<file path="config.mk">
export PLATFORM = ihp-sg13g2
export DESIGN_NAME = serial_addsub
export DESIGN_NICKNAME = d
export VERILOG_FILES = /design/src/rtl/addsub_pkg.sv /design/src/rtl/serial_digit_slice.sv /design/src/rtl/serial_addsub.sv
export SDC_FILE = /design/constraint.sdc
export NUM_CORES = 1
export LEC_CHECK = 0
export ABC_AREA = 1
export BUFFER_PORTS_ARGS = -buffer_cell sg13g2_buf_1
export CAP_MARGIN = 20
export CORE_MARGIN = 22
export CORE_UTILIZATION = 50
export CTS_BUF_LIST = sg13g2_buf_4
export DETAILED_ROUTE_END_ITERATION = 8
export GPL_TIMING_DRIVEN = 0
export PLACE_DENSITY = 0.74
export SYNTH_ARGS = -nofsm -noshare
export SYNTH_HDL_FRONTEND = slang
export SYNTH_HIERARCHICAL = 1
export SYNTH_SLANG_ARGS = --single-unit
export TNS_END_PERCENT = 100
</file>
<file path="constraint.sdc">
create_clock -name clk -period 2.1 [get_ports clk]
set_input_delay 0.42 -clock clk [delete_from_list [all_inputs] [get_ports clk]]
set_output_delay 0.42 -clock clk [all_outputs]
set_load 0.05 [all_outputs]
</file>
<file path="src/rtl/addsub_pkg.sv">
// Shared types and elaboration helpers for the serial adder-subtractor.
package addsub_pkg;

    typedef enum logic [1:0] {
        IDLE = 2'd0,
        CALC = 2'd1,
        DONE = 2'd2
    } state_e;

    function automatic bit digit_ok(input int unsigned width, input int unsigned digit);
        return (width >= 2) && (digit >= 1) && (digit <= width) && ((width % digit) == 0);
    endfunction

endpackage

</file>
<file path="src/rtl/serial_digit_slice.sv">
// Combinational DIGIT-bit adder slice; c_msb is the carry into the slice MSB.
module serial_digit_slice #(
    parameter int DIGIT = 1
) (
    input  logic [DIGIT-1:0] x,
    input  logic [DIGIT-1:0] y,
    input  logic             cin,
    output logic [DIGIT-1:0] s,
    output logic             cout,
    output logic             c_msb
);

    logic [DIGIT:0] total;

    always_comb begin
        total = {1'b0, x} + {1'b0, y} + {{DIGIT{1'b0}}, cin};
        s     = total[DIGIT-1:0];
        cout  = total[DIGIT];
        // Carry into the MSB recovered from the MSB sum bit and its operands.
        c_msb = x[DIGIT-1] ^ y[DIGIT-1] ^ total[DIGIT-1];
    end

endmodule

</file>
<file path="src/rtl/serial_addsub.sv">
// Digit-serial two's-complement adder-subtractor, LSB-first, valid/ready on both sides.
module serial_addsub
    import addsub_pkg::*;
#(
    parameter int WIDTH = 8,
    parameter int DIGIT = 1
) (
    input  logic             clk,
    input  logic             rst,
    input  logic             in_valid,
    output logic             in_ready,
    input  logic [WIDTH-1:0] a,
    input  logic [WIDTH-1:0] b,
    input  logic             sub,
    output logic             out_valid,
    input  logic             out_ready,
    output logic [WIDTH-1:0] sum,
    output logic             cout,
    output logic             ovf,
    output logic             busy
);

    localparam int STEPS = WIDTH / DIGIT;
    localparam int CW    = (STEPS > 1) ? $clog2(STEPS) : 1;
    localparam logic [CW-1:0] LAST = CW'(STEPS - 1);

    if (!digit_ok(WIDTH, DIGIT)) begin : g_bad_digit
        $error("serial_addsub: DIGIT must divide WIDTH and WIDTH must be >= 2");
    end

    state_e            state_q, state_d;
    logic [WIDTH-1:0]  a_q, a_d;
    logic [WIDTH-1:0]  b_q, b_d;
    logic [WIDTH-1:0]  sum_q, sum_d;
    logic [CW-1:0]     count_q, count_d;
    logic              carry_q, carry_d;
    logic              cout_q, cout_d;
    logic              ovf_q, ovf_d;

    logic [DIGIT-1:0]  slice_s;
    logic              slice_cout;
    logic              slice_cmsb;
    logic [WIDTH-1:0]  sum_next;

    serial_digit_slice #(
        .DIGIT(DIGIT)
    ) u_slice (
        .x     (a_q[DIGIT-1:0]),
        .y     (b_q[DIGIT-1:0]),
        .cin   (carry_q),
        .s     (slice_s),
        .cout  (slice_cout),
        .c_msb (slice_cmsb)
    );

    // A single-step build has no older digits to keep in the result register.
    if (STEPS == 1) begin : g_single
        assign sum_next = slice_s;
    end else begin : g_multi
        assign sum_next = {slice_s, sum_q[WIDTH-1:DIGIT]};
    end

    always_comb begin
        state_d = state_q;
        a_d     = a_q;
        b_d     = b_q;
        sum_d   = sum_q;
        count_d = count_q;
        carry_d = carry_q;
        cout_d  = cout_q;
        ovf_d   = ovf_q;
        unique case (state_q)
            IDLE: begin
                if (in_valid) begin
                    a_d     = a;
                    b_d     = sub ? ~b : b;
                    carry_d = sub;
                    count_d = '0;
                    sum_d   = '0;
                    state_d = CALC;
                end
            end
            CALC: begin
                a_d     = a_q >> DIGIT;
                b_d     = b_q >> DIGIT;
                sum_d   = sum_next;
                carry_d = slice_cout;
                count_d = count_q + 1'b1;
                if (count_q == LAST) begin
                    cout_d  = slice_cout;
                    ovf_d   = slice_cmsb ^ slice_cout;
                    state_d = DONE;
                end
            end
            DONE: begin
                if (out_ready) begin
                    state_d = IDLE;
                end
            end
            default: state_d = IDLE;
        endcase
    end

    always_ff @(posedge clk or posedge rst) begin
        if (rst) begin
            state_q <= IDLE;
            a_q     <= '0;
            b_q     <= '0;
            sum_q   <= '0;
            count_q <= '0;
            carry_q <= 1'b0;
            cout_q  <= 1'b0;
            ovf_q   <= 1'b0;
        end else begin
            state_q <= state_d;
            a_q     <= a_d;
            b_q     <= b_d;
            sum_q   <= sum_d;
            count_q <= count_d;
            carry_q <= carry_d;
            cout_q  <= cout_d;
            ovf_q   <= ovf_d;
        end
    end

    assign in_ready  = (state_q == IDLE);
    assign out_valid = (state_q == DONE);
    assign busy      = (state_q == CALC);
    assign sum       = sum_q;
    assign cout      = cout_q;
    assign ovf       = ovf_q;

endmodule
</file>
* Word level (Yosys, flattened, before mapping)
Index checks and enable logic that the tools add are counted.
** Word-level totals
- Output and inout bits :: 13
- Bits of input ports :: 21
- Flip-flop bits (word level) :: 32
- Logic and storage cells :: 41
** Cells by class
- Equality and inequality tests :: 6
- Add/sub/neg operators :: 3
- Bitwise operators :: 4
- Muxes and demuxes :: 15
- Reduce and logical (&&, ||, !) cells :: 5
** Operators with widths (number)
- 8-bit one-hot mux with 2 select lines :: 3
- 8-bit 2-to-1 mux :: 4
- 8-bit inverter :: 1
- 2-bit 2-to-1 mux :: 3
- 2-bit one-hot mux with 3 select lines :: 1
- 3-bit one-hot mux with 2 select lines :: 1
- 2-bit by 1-bit inequality test with 1-bit output, second input constant :: 2
- 2-bit AND reduction :: 2
- 3-bit by 1-bit adder with 3-bit output, second input constant :: 1
- 3-bit equality test, second input constant :: 1
- 3-bit 2-to-1 mux :: 1
- 3-bit AND reduction :: 1
- 1-bit XOR :: 3
- 1-bit by 1-bit adder with 2-bit output :: 1
- 2-bit by 1-bit adder with 2-bit output :: 1
- 2-bit by 1-bit equality test with 1-bit output, second input constant :: 1
- 2-bit equality test, second input constant :: 1
- 2-bit logical NOT :: 1
- 2-bit inequality test, second input constant :: 1
- 1-bit one-hot mux with 2 select lines :: 1
- 2-bit nonzero test :: 1
- 1-bit 2-to-1 mux :: 1

* Depth between registers and ports, before layout
Gate-level depths: netlist of the first run.
- Depth in word-level cells :: 4
- Mapped depth :: 7

* By module
The synthesis of the first run kept the hierarchy.
** Modules (own cells, without submodules)
- serial_addsub :: cells each 194, instances 1, area an instance 2950.2 sq um
- serial_digit_slice :: cells each 12, instances 1, area an instance 96.2 sq um

* Worst setup path after synthesis of the first run
No wires, ideal clock.
- Path type :: reg2out
- Start point :: register state_q[0]
- End point :: output port out_valid
- Path slack :: 991 ps
- Arrival time :: 689 ps
- Stages on the path, launching flop included :: 3
- Buffers on the path :: 1
- Cells stage by stage :: dfrbpq_1 -> buf_1 -> nor2_1
** On the way
- Cells in the longest elaborated chain, start to end :: 1
** Ends and longest elaborated chain
- from (decl) :: RTL line serial_addsub.sv:31 : state_e state_q, state_d;
- from (signal assigned) :: RTL line serial_addsub.sv:115 : state_q <= state_d;
- 2-bit equality test :: RTL line serial_addsub.sv:127 : assign out_valid = (state_q == DONE);
- to (decl) :: RTL line serial_addsub.sv:15 : output logic out_valid,
Every way passes these cells.

* Worst setup path in the final report of the first run
- Start point :: register state_q[0]
- End point :: output port busy
** On the way
- Cells in the longest elaborated chain, start to end :: 1
** Ends and longest elaborated chain
- 2-bit by 1-bit equality test with 1-bit output :: RTL line serial_addsub.sv:128 : assign busy = (state_q == CALC);
- to (decl) :: RTL line serial_addsub.sv:20 : output logic busy
Every way passes these cells.

==> flow_metrics.env, run 1 <==
export IMPL_antenna_left=0
export IMPL_pre_cts_ws_ns=0.778
export IMPL_fmax_mhz=646
export IMPL_vias_per_cell=5.14
export IMPL_fp_coreArea_mm2=0.00588
export IMPL_syn_nets=227
export IMPL_grt_usage_pct=5.68
export IMPL_routed_via_count=1346
export IMPL_grt_max_degree=9
export IMPL_end_kind="output pin"
export IMPL_numPortBuffers=32
export IMPL_worstSkewPairLatency_ns=0.22
export IMPL_status="finished, final reports clean"
export IMPL_hold_buffers=0
export IMPL_max_slew_margin_pct=90.7
export IMPL_dr_pass1_iters=4
export IMPL_drv_slew=0
export IMPL_netlist_area_mm2=0.00305
export IMPL_hold_class="reg2reg"
export IMPL_wl_metal2_mm=2.97
export IMPL_wl_per_cell_um=21.2
export IMPL_placed_cell_area_mm2=0.00339
export IMPL_wl_metal4_um=138
export IMPL_postLayoutCellArea_mm2=0.00352
export IMPL_critical_path_class="reg2out"
export IMPL_power_density_mw_per_mm2=751
export IMPL_drive_gt1_share_pct=8.02
export IMPL_rsz0062_at_grt="false"
export IMPL_fin_nets=285
export IMPL_dieArea_mm2=0.0149
export IMPL_final_util_pct=59.8
export IMPL_fin_skew_ns=0.00206
export IMPL_drv_fanout=0
export IMPL_hpwl_mm=4.45
export IMPL_grt_overflow_total=0
export IMPL_ys_seq_area_share_pct=51.5
export IMPL_fillers=349
export IMPL_p_leak_nw=159
export IMPL_synth_ff_latch_count=32
export IMPL_netlist_instances=206
export IMPL_die_w_um=122
export IMPL_hold_viol=0
export IMPL_start_util_pct=51.8
export IMPL_cts_sinks=32
export IMPL_timing_final_ws_setup_ns=0.552
export IMPL_die_h_um=122
export IMPL_cts_tree="built"
export IMPL_antenna_found_initial=0
export IMPL_cts_resized=0
export IMPL_cts_root_buf="buf_4"
export IMPL_numCtsBuffers=9
export IMPL_cts_htree_levels=3
export IMPL_cts_reportedPaths_clkPinSlew_ns=0.04
export IMPL_routed_wl_metal3_mm=2.44
export IMPL_synth_warning_count=4
export IMPL_finalPower_w=0.00264
export IMPL_grt_pass1_vias=1376
export IMPL_crit_required_ns=1.68
export IMPL_ir_worst_vdd_mv=21.0
export IMPL_cts_buffer_depth=2
export IMPL_drt_total_wl_mm=5.55
export IMPL_area_growth_syn_to_layout_pct=15.5
export IMPL_crit_path_start_kind="register"
export IMPL_io_pins=34
export IMPL_ys_types=20
export IMPL_diodes=0
export IMPL_setup_violations_final=0
export IMPL_drt_initial_drc_count=52
export IMPL_rows=20
export IMPL_cp_arrival_ns=1.13
export IMPL_drv_cap=0
export IMPL_grt_pass1_wl_mm=8.76
export IMPL_fin_tns_setup_ns=0
export IMPL_top_layer="Metal4"
export IMPL_tightest_slew_ns=0.232
export IMPL_postCtsSetupBuffers=0
export IMPL_taps=0
export IMPL_syn_avg_cell_area_um2=14.8
export IMPL_place_congestion=0.512
export IMPL_post_route_period_util_pct=73.7
export IMPL_min_period_ns=1.55
export IMPL_crit_path_max_fanout=8
export IMPL_drc=0
[state kept, by name (all words and copies together) (netlist names)]
signal	count
sum	8
carry_q	1
ovf	1
cout	1
a_q	8
state_q	2
count_q	3
b_q	8
[synthesized netlist by cell type]
| library cell | instances | area, um^2 |
|---|---|---|
| nand2_1 | 73 | 530 |
| dfrbpq_1 | 32 | 1570 |
| nand2b_1 | 23 | 209 |
| inv_1 | 14 | 76.2 |
| o21ai_1 | 14 | 127 |
| nand3_1 | 13 | 118 |
| xnor2_1 | 8 | 116 |
| nor2b_1 | 7 | 63.5 |
| buf_2 | 4 | 36.3 |
| buf_1 | 3 | 21.8 |
| nor2_1 | 3 | 21.8 |
| buf_8 | 2 | 47.2 |
| inv_2 | 2 | 14.5 |
| xor2_1 | 2 | 29.0 |
| a21oi_1 | 1 | 9.07 |
| a21oi_2 | 1 | 14.5 |
| buf_4 | 1 | 14.5 |
| nand2_2 | 1 | 10.9 |
| nor2_2 | 1 | 10.9 |
| nor3_1 | 1 | 9.07 |
[cell usage in the layout (no fill, tap or decap), types with 7 or more instances in the layout]
cell type | synthesis | routed
dfrbpq_1 | 32 | 32
xnor2_1 | 8 | 8
buf_1 | 3 | 50
inv_1 | 14 | 14
nand2b_1 | 23 | 23
nand2_1 | 73 | 73
buf_4 | 1 | 10
nand3_1 | 13 | 13
o21ai_1 | 14 | 14
nor2b_1 | 7 | 7
[routing by layer]
layer | track usage, % | vias to the layer above
Metal1 | - | 771
Metal2 | 15.2 | 555
Metal3 | 8.36 | 20
Metal4 | 0 | 0
Metal5 | 0 | -
[where the power goes]
| group | total [W] | switching, W | internal, W |
|---|---|---|---|
| combinational | 0.00101 | 0.000620 | 0.000395 |
| sequential | 0.00134 | 0.000107 | 0.00123 |
| clock | 0.000294 | 0.000138 | 0.000156 |
| total | 0.00264 | 0.000864 | 0.00178 |
[area by class of cell]
type	instances	area (um^2)	area share, %
Inverter	16	90.7	2.58
Timing Repair Buffer	47	341	9.70
Multi-Input combinational cell	148	1270	36.0
Sequential cell	32	1570	44.6
Buffer	10	120	3.40
Clock buffer	9	131	3.71
[through the flow]
stage          instances  hold slack, ns
3_5_place_dp         253           0.276
6_report             262           0.282
3_3_place_gp         238           0.272
5_1_grt              262           0.299
2_1_floorplan        206           0.268
4_1_cts              262           0.287
[cell families (layout without fill, tap and decap cells)]
logic type	count (synthesis)	in the layout	synth area share [%]
AO/OA/AOI/OAI	16	16	4.94
XOR/XNOR	10	10	4.76
AND/OR/NAND/NOR	122	122	31.9
buffers and inverters	26	82	6.91
flip-flops	32	32	51.5
[final timing paths]
path                             from    endpoint  slack (ns)  depth (start not counted)
setup / recovery           state_q[0]        busy        0.55                          5
hold / removal                   cout        cout        0.28                          2
setup reg to reg           state_q[0]  count_q[1]        0.96                          7
hold reg to reg                  cout        cout        0.28                          2
max in group asynchronous         rst      a_q[2]        1.03                          5
min in group asynchronous         rst      sum[7]        0.52                          3
[worst max-delay path, cell delays in order, from the launching register on]
cell,delay [ns]
dfrbpq_1,0.23
inv_2,0.06
nor2_2,0.09
buf_1,0.20
buf_8,0.12
buf_1,0.21
Note: power is estimated with default switching activity, not from simulation.
==> inputs of run 2 (changes only) <==
==> constraint.sdc (replaced) <==
create_clock -name clk -period 1.5 [get_ports clk]
set_input_delay 0.3 -clock clk [delete_from_list [all_inputs] [get_ports clk]]
set_output_delay 0.3 -clock clk [all_outputs]
set_load 0.05 [all_outputs]
==> run 2 against run 1 <==
  * Critical path depth down 1
  * Count of clock-buffer cells in the layout did not move
  * Sequential cell count unchanged
  * Die area is the same
  * First-iteration DRC count up 9.6%
  * Via count shrank 0.30%
  * Sequential share of layout area about the same
  * Critical endpoint is now out_valid
  * Worst hold slack got worse by 0.032 ns
  * Combinational power rose by 41%
  * Largest cell class unchanged
==> flow_metrics.env, run 2 (synthesized netlist as in run 1, its figures left out) <==
export IMPL_status="finished, final reports clean"
export IMPL_io_pins=34
export IMPL_wl_per_cell_um=21.2
export IMPL_post_route_period_util_pct=90.9
export IMPL_dieArea_mm2=0.0149
export IMPL_drv_slew=0
export IMPL_grt_pass1_wl_mm=8.76
export IMPL_numPortBuffers=32
export IMPL_dr_pass1_iters=4
export IMPL_dp_cells=253
export IMPL_grt_usage_pct=5.68
export IMPL_place_congestion=0.512
export IMPL_cts_reportedPaths_clkPinSlew_ns=0.04
export IMPL_fillers=348
export IMPL_grt_overflow_total=0
export IMPL_diodes=0
export IMPL_routed_via_count=1342
export IMPL_crit_path_cell_trace="buf_1 -> buf_1 -> nor2_1 -> buf_1"
export IMPL_drv_fanout=0
export IMPL_drt_initial_drc_count=57
export IMPL_antenna_found_initial=0
export IMPL_cts_root_buf="buf_4"
export IMPL_crit_path_start_kind="register"
export IMPL_setup_violations_final=0
export IMPL_fin_skew_ns=0.00208
export IMPL_drt_total_wl_mm=5.56
export IMPL_multi_input_area_mm2=0.00127
export IMPL_grt_max_degree=9
export IMPL_p_leak_nw=159
export IMPL_fin_tns_setup_ns=0
export IMPL_postCtsSetupBuffers=0
export IMPL_final_cells=262
export IMPL_start_util_pct=51.8
export IMPL_fin_hold_ws_ns=0.250
export IMPL_drive_gt1_share_pct=8.40
export IMPL_min_period_ns=1.36
export IMPL_crit_path_max_fanout=8
export IMPL_cts_tree="built"
export IMPL_cp_arrival_ns=1.06
export IMPL_critical_path_top_delay_family="buffers and inverters"
export IMPL_antenna_left=0
export IMPL_max_slew_margin_pct=90.7
export IMPL_worstSkewPairLatency_ns=0.22
export IMPL_postLayoutCellArea_mm2=0.00352
export IMPL_cts_htree_levels=3
export IMPL_critical_path_class="reg2out"
export IMPL_mostFrequentLayoutCell="nand2_1"
export IMPL_die_w_um=122
export IMPL_tightest_slew_ns=0.232
export IMPL_critPathMostFrequentCell="buf_1"
export IMPL_cts_buffer_depth=2
export IMPL_rsz0062_at_grt="false"
export IMPL_fmax_mhz=733
export IMPL_end_kind="output pin"
export IMPL_finalPower_w=0.00370
export IMPL_rows=20
export IMPL_placed_cell_area_mm2=0.00339
export IMPL_ir_worst_vdd_mv=29.4
export IMPL_crit_required_ns=1.20
export IMPL_power_density_mw_per_mm2=1050
export IMPL_numCtsBuffers=9
export IMPL_hold_class="in2reg"
export IMPL_cpPeakStageDelay_ns=0.24
export IMPL_vias_per_cell=5.12
export IMPL_critPathBufInv=3
export IMPL_slowest_stage="buf_1"
export IMPL_hold_viol=0
export IMPL_seq_area_mm2=0.00157
export IMPL_hpwl_mm=4.45
export IMPL_layout_common_cells="nand2_1 (73), buf_1 (49), dfrbpq_1 (32)"
export IMPL_taps=0
export IMPL_area_growth_syn_to_layout_pct=15.5
export IMPL_die_h_um=122
export IMPL_fp_coreArea_mm2=0.00588
export IMPL_fin_nets=285
export IMPL_cts_sinks=32
export IMPL_drc=0
export IMPL_grt_pass1_vias=1376
export IMPL_drv_cap=0
## run 2: per-layer routing
| metal | track usage [%] | up-vias | wire (um) |
|---|---|---|---|
| Metal2 | 15.2 | 554 | 2980 |
| Metal5 | 0 | - | 0 |
| Metal4 | 0 | 0 | 136 |
| Metal3 | 8.36 | 18 | 2440 |
| Metal1 | - | 770 | - |
## run 2: layout make-up
class,count,area share [%]
Sequential cell,32,44.5
Clock buffer,9,3.71
Inverter,16,2.58
Multi-Input combinational cell,148,36.0
Buffer,10,3.40
Timing Repair Buffer,47,9.74
## run 2: path summary, 6_finish.rpt
kind,from,endpoint,slack [ns],depth (start not counted)
worst max-delay path,state_q[0],out_valid,0.14,4
worst min-delay path,a[7],a_q[7],0.25,3
worst max register to register,state_q[0],count_q[1],0.36,7
worst min register to register,cout,cout,0.28,2
max in group asynchronous,rst,a_q[2],0.54,5
min in group asynchronous,rst,sum[7],0.41,3
## run 2: tightest hold or removal path, stage by stage
cell	delay (ns)
buf_1	0.05
nand3_1	0.04
o21ai_1	0.04
## run 2: stage by stage
stage               utilization [%]  setup WS, ns
detailed placement             57.6         0.298
finish                         59.9         0.136
floorplan                         -         0.438
global route                   59.9        0.0624
CTS                            59.8        0.0589
global placement               55.8         0.178
## run 2: what timing repair did
action                     CTS  global route
hold buffers                 0             0
gates resized for setup      0             1
setup endpoints to repair    0             1
hold endpoints to repair     0             0
## run 2: where the power goes
part	internal, W	switching [W]
sequential	0.00172	0.000150
clock	0.000219	0.000192
combinational	0.000556	0.000867
==> inputs of run 3 (changes only) <==
--- a/config.mk
+++ b/config.mk
@@ -8,12 +8,16 @@
 export ABC_AREA = 1
 export BUFFER_PORTS_ARGS = -buffer_cell sg13g2_buf_1
 export CAP_MARGIN = 20
+export CELL_PAD_IN_SITES_DETAIL_PLACEMENT = 1
+export CELL_PAD_IN_SITES_GLOBAL_PLACEMENT = 1
 export CORE_MARGIN = 22
-export CORE_UTILIZATION = 50
+export CORE_UTILIZATION = 44
 export CTS_BUF_LIST = sg13g2_buf_4
+export CTS_CLUSTER_SIZE = 4
 export DETAILED_ROUTE_END_ITERATION = 8
 export GPL_TIMING_DRIVEN = 0
-export PLACE_DENSITY = 0.74
+export PLACE_DENSITY_LB_ADDON = 0.1
+export SETUP_SLACK_MARGIN = 0.2
 export SYNTH_ARGS = -nofsm -noshare
 export SYNTH_HDL_FRONTEND = slang
 export SYNTH_HIERARCHICAL = 1
==> run 3 against run 2 <==
  * Clock power rose by 2%
  * Total power rose by 3.8%
  * Sequential share of layout area fell by 0.78 points
  * Non-clock buffer count rose by 2
  * Global-route usage rose by 0.26 points
  * Critical endpoint is now busy
  * Largest cell class unchanged
  * Largest power group unchanged
  * Highest routed layer unchanged
==> flow_metrics.env, run 3 (synthesized netlist as in run 1, its figures left out) <==
export IMPL_wl_per_cell_um=24.8
export IMPL_p_leak_nw=181
export IMPL_tightest_slew_ns=0.264
export IMPL_numPortBuffers=32
export IMPL_layout_common_cells="nand2_1 (73), buf_1 (47), dfrbpq_1 (31)"
export IMPL_max_slew_margin_pct=89.5
export IMPL_fp_coreArea_mm2=0.00659
export IMPL_grt_pass1_wl_mm=10.2
export IMPL_dr_pass1_iters=4
export IMPL_setup_violations_final=0
export IMPL_die_w_um=127
export IMPL_fin_tns_setup_ns=0
export IMPL_grt_usage_pct=5.94
export IMPL_status="finished, final reports clean"
export IMPL_hold_buffers=0
export IMPL_grt_max_degree=9
export IMPL_cts_tree="built"
export IMPL_slowest_stage="dfrbpq_2"
export IMPL_rsz0062_at_grt="false"
export IMPL_min_period_ns=1.24
export IMPL_drive_gt1_share_pct=10.6
export IMPL_vias_per_cell=5.46
export IMPL_drv_fanout=0
export IMPL_io_pins=34
export IMPL_cts_sinks=32
export IMPL_area_growth_syn_to_layout_pct=17.7
export IMPL_post_route_period_util_pct=82.6
export IMPL_diodes=0
export IMPL_grt_pass1_vias=1565
export IMPL_hold_viol=0
export IMPL_critical_path_class="reg2out"
export IMPL_taps=0
export IMPL_cpPeakStageDelay_ns=0.21
export IMPL_crit_required_ns=1.20
export IMPL_cp_arrival_ns=0.94
export IMPL_cts_root_buf="buf_4"
export IMPL_hold_class="in2reg"
export IMPL_fin_hold_ws_ns=0.257
export IMPL_drv_cap=0
export IMPL_crit_path_max_fanout=8
export IMPL_worstSkewPairLatency_ns=0.22
export IMPL_cts_reportedPaths_clkPinSlew_ns=0.04
export IMPL_rows=21
export IMPL_hpwl_mm=5.02
export IMPL_routed_via_count=1442
export IMPL_fin_skew_ns=0.00384
export IMPL_place_congestion=0.541
export IMPL_fillers=469
export IMPL_cts_buffer_depth=2
export IMPL_drt_total_wl_mm=6.54
export IMPL_drc=0
export IMPL_placed_cell_area_mm2=0.00339
export IMPL_ir_worst_vdd_mv=11.2
export IMPL_drv_slew=0
export IMPL_power_density_mw_per_mm2=1070
export IMPL_timing_final_ws_setup_ns=0.261
export IMPL_fin_nets=287
export IMPL_dieArea_mm2=0.0162
export IMPL_cts_htree_levels=3
export IMPL_numCtsBuffers=9
export IMPL_pre_cts_ws_ns=0.0804
export IMPL_mostFrequentLayoutCell="nand2_1"
export IMPL_antenna_left=0
export IMPL_end_kind="output pin"
export IMPL_crit_path_start_kind="register"
export IMPL_postLayoutCellArea_mm2=0.00359
export IMPL_grt_overflow_total=0
export IMPL_drt_initial_drc_count=48
export IMPL_fmax_mhz=807
export IMPL_die_h_um=127
export IMPL_antenna_found_initial=0
export IMPL_start_util_pct=46.2
export IMPL_crit_path_cell_trace="inv_2 -> nor2_2 -> buf_8 -> buf_8 -> buf_4 -> buf_8"
export IMPL_critPathMostFrequentCell="buf_8"
run 3: cell count changes in the layout (fill, tap and decap cells not counted), sizes merged:
| cell | change |
|---|---|
| buf | +2 |
run 3: repair_timing:
item / CTS / global route
setup buffers: 1 / 1
pin swaps: 1 / 1
setup endpoints to repair: 2 / 10
hold endpoints to repair: 0 / 0
cloned: 0 / 0
resized for setup: 10 / 3
run 3: critical path: cells and delay by family, from the launching register on:
family | cells | cell delay [ns]
buffers and inverters | 5 | 0.43
and+or+nand+nor | 1 | 0.09
DFF | 1 | 0.21
run 3: per-layer routing:
metal	global-route usage (%)	wire length, um	up-vias
Metal1	-	-	782
Metal2	16.0	3730	643
Metal3	8.71	2730	17
Metal4	0	80	0
Metal5	0	0	-
run 3: path summary, 6_finish.rpt:
| path | start | to | slack (ns) | cells past startpoint |
|---|---|---|---|---|
| min reg2reg | cout | cout | 0.29 | 2 |
| max in group asynchronous | rst | count_q[0] | 0.42 | 5 |
| max reg2reg | state_q[1] | count_q[2] | 0.29 | 8 |
| min | a[7] | a_q[7] | 0.26 | 3 |
| min in group asynchronous | rst | count_q[2] | 0.49 | 3 |
| max | state_q[0] | busy | 0.26 | 6 |
run 3: power by group:
group / internal [W] / switching (W)
Combinational: 0.000623 / 0.000932
Sequential: 0.00172 / 0.000150
Clock: 0.000219 / 0.000199
run 3: final cells by class:
cell class | instances | area [um^2] | share of cell area, %
multi-input combinational | 148 | 1270 | 35.5
sequential | 32 | 1570 | 43.8
buffer | 10 | 120 | 3.34
clock buffer | 9 | 131 | 3.64
timing repair buffer | 49 | 405 | 11.3
inverter | 16 | 90.7 | 2.53
run 3: per-stage QoR:
stage	utilization (%)	total power [W]	instances
floorplan	-	0.00294	206
global placement	49.7	0.00322	238
detailed placement	51.4	0.00335	253
CTS	54.1	0.00386	263
global route	54.4	0.00409	264
finish	54.4	0.00385	264
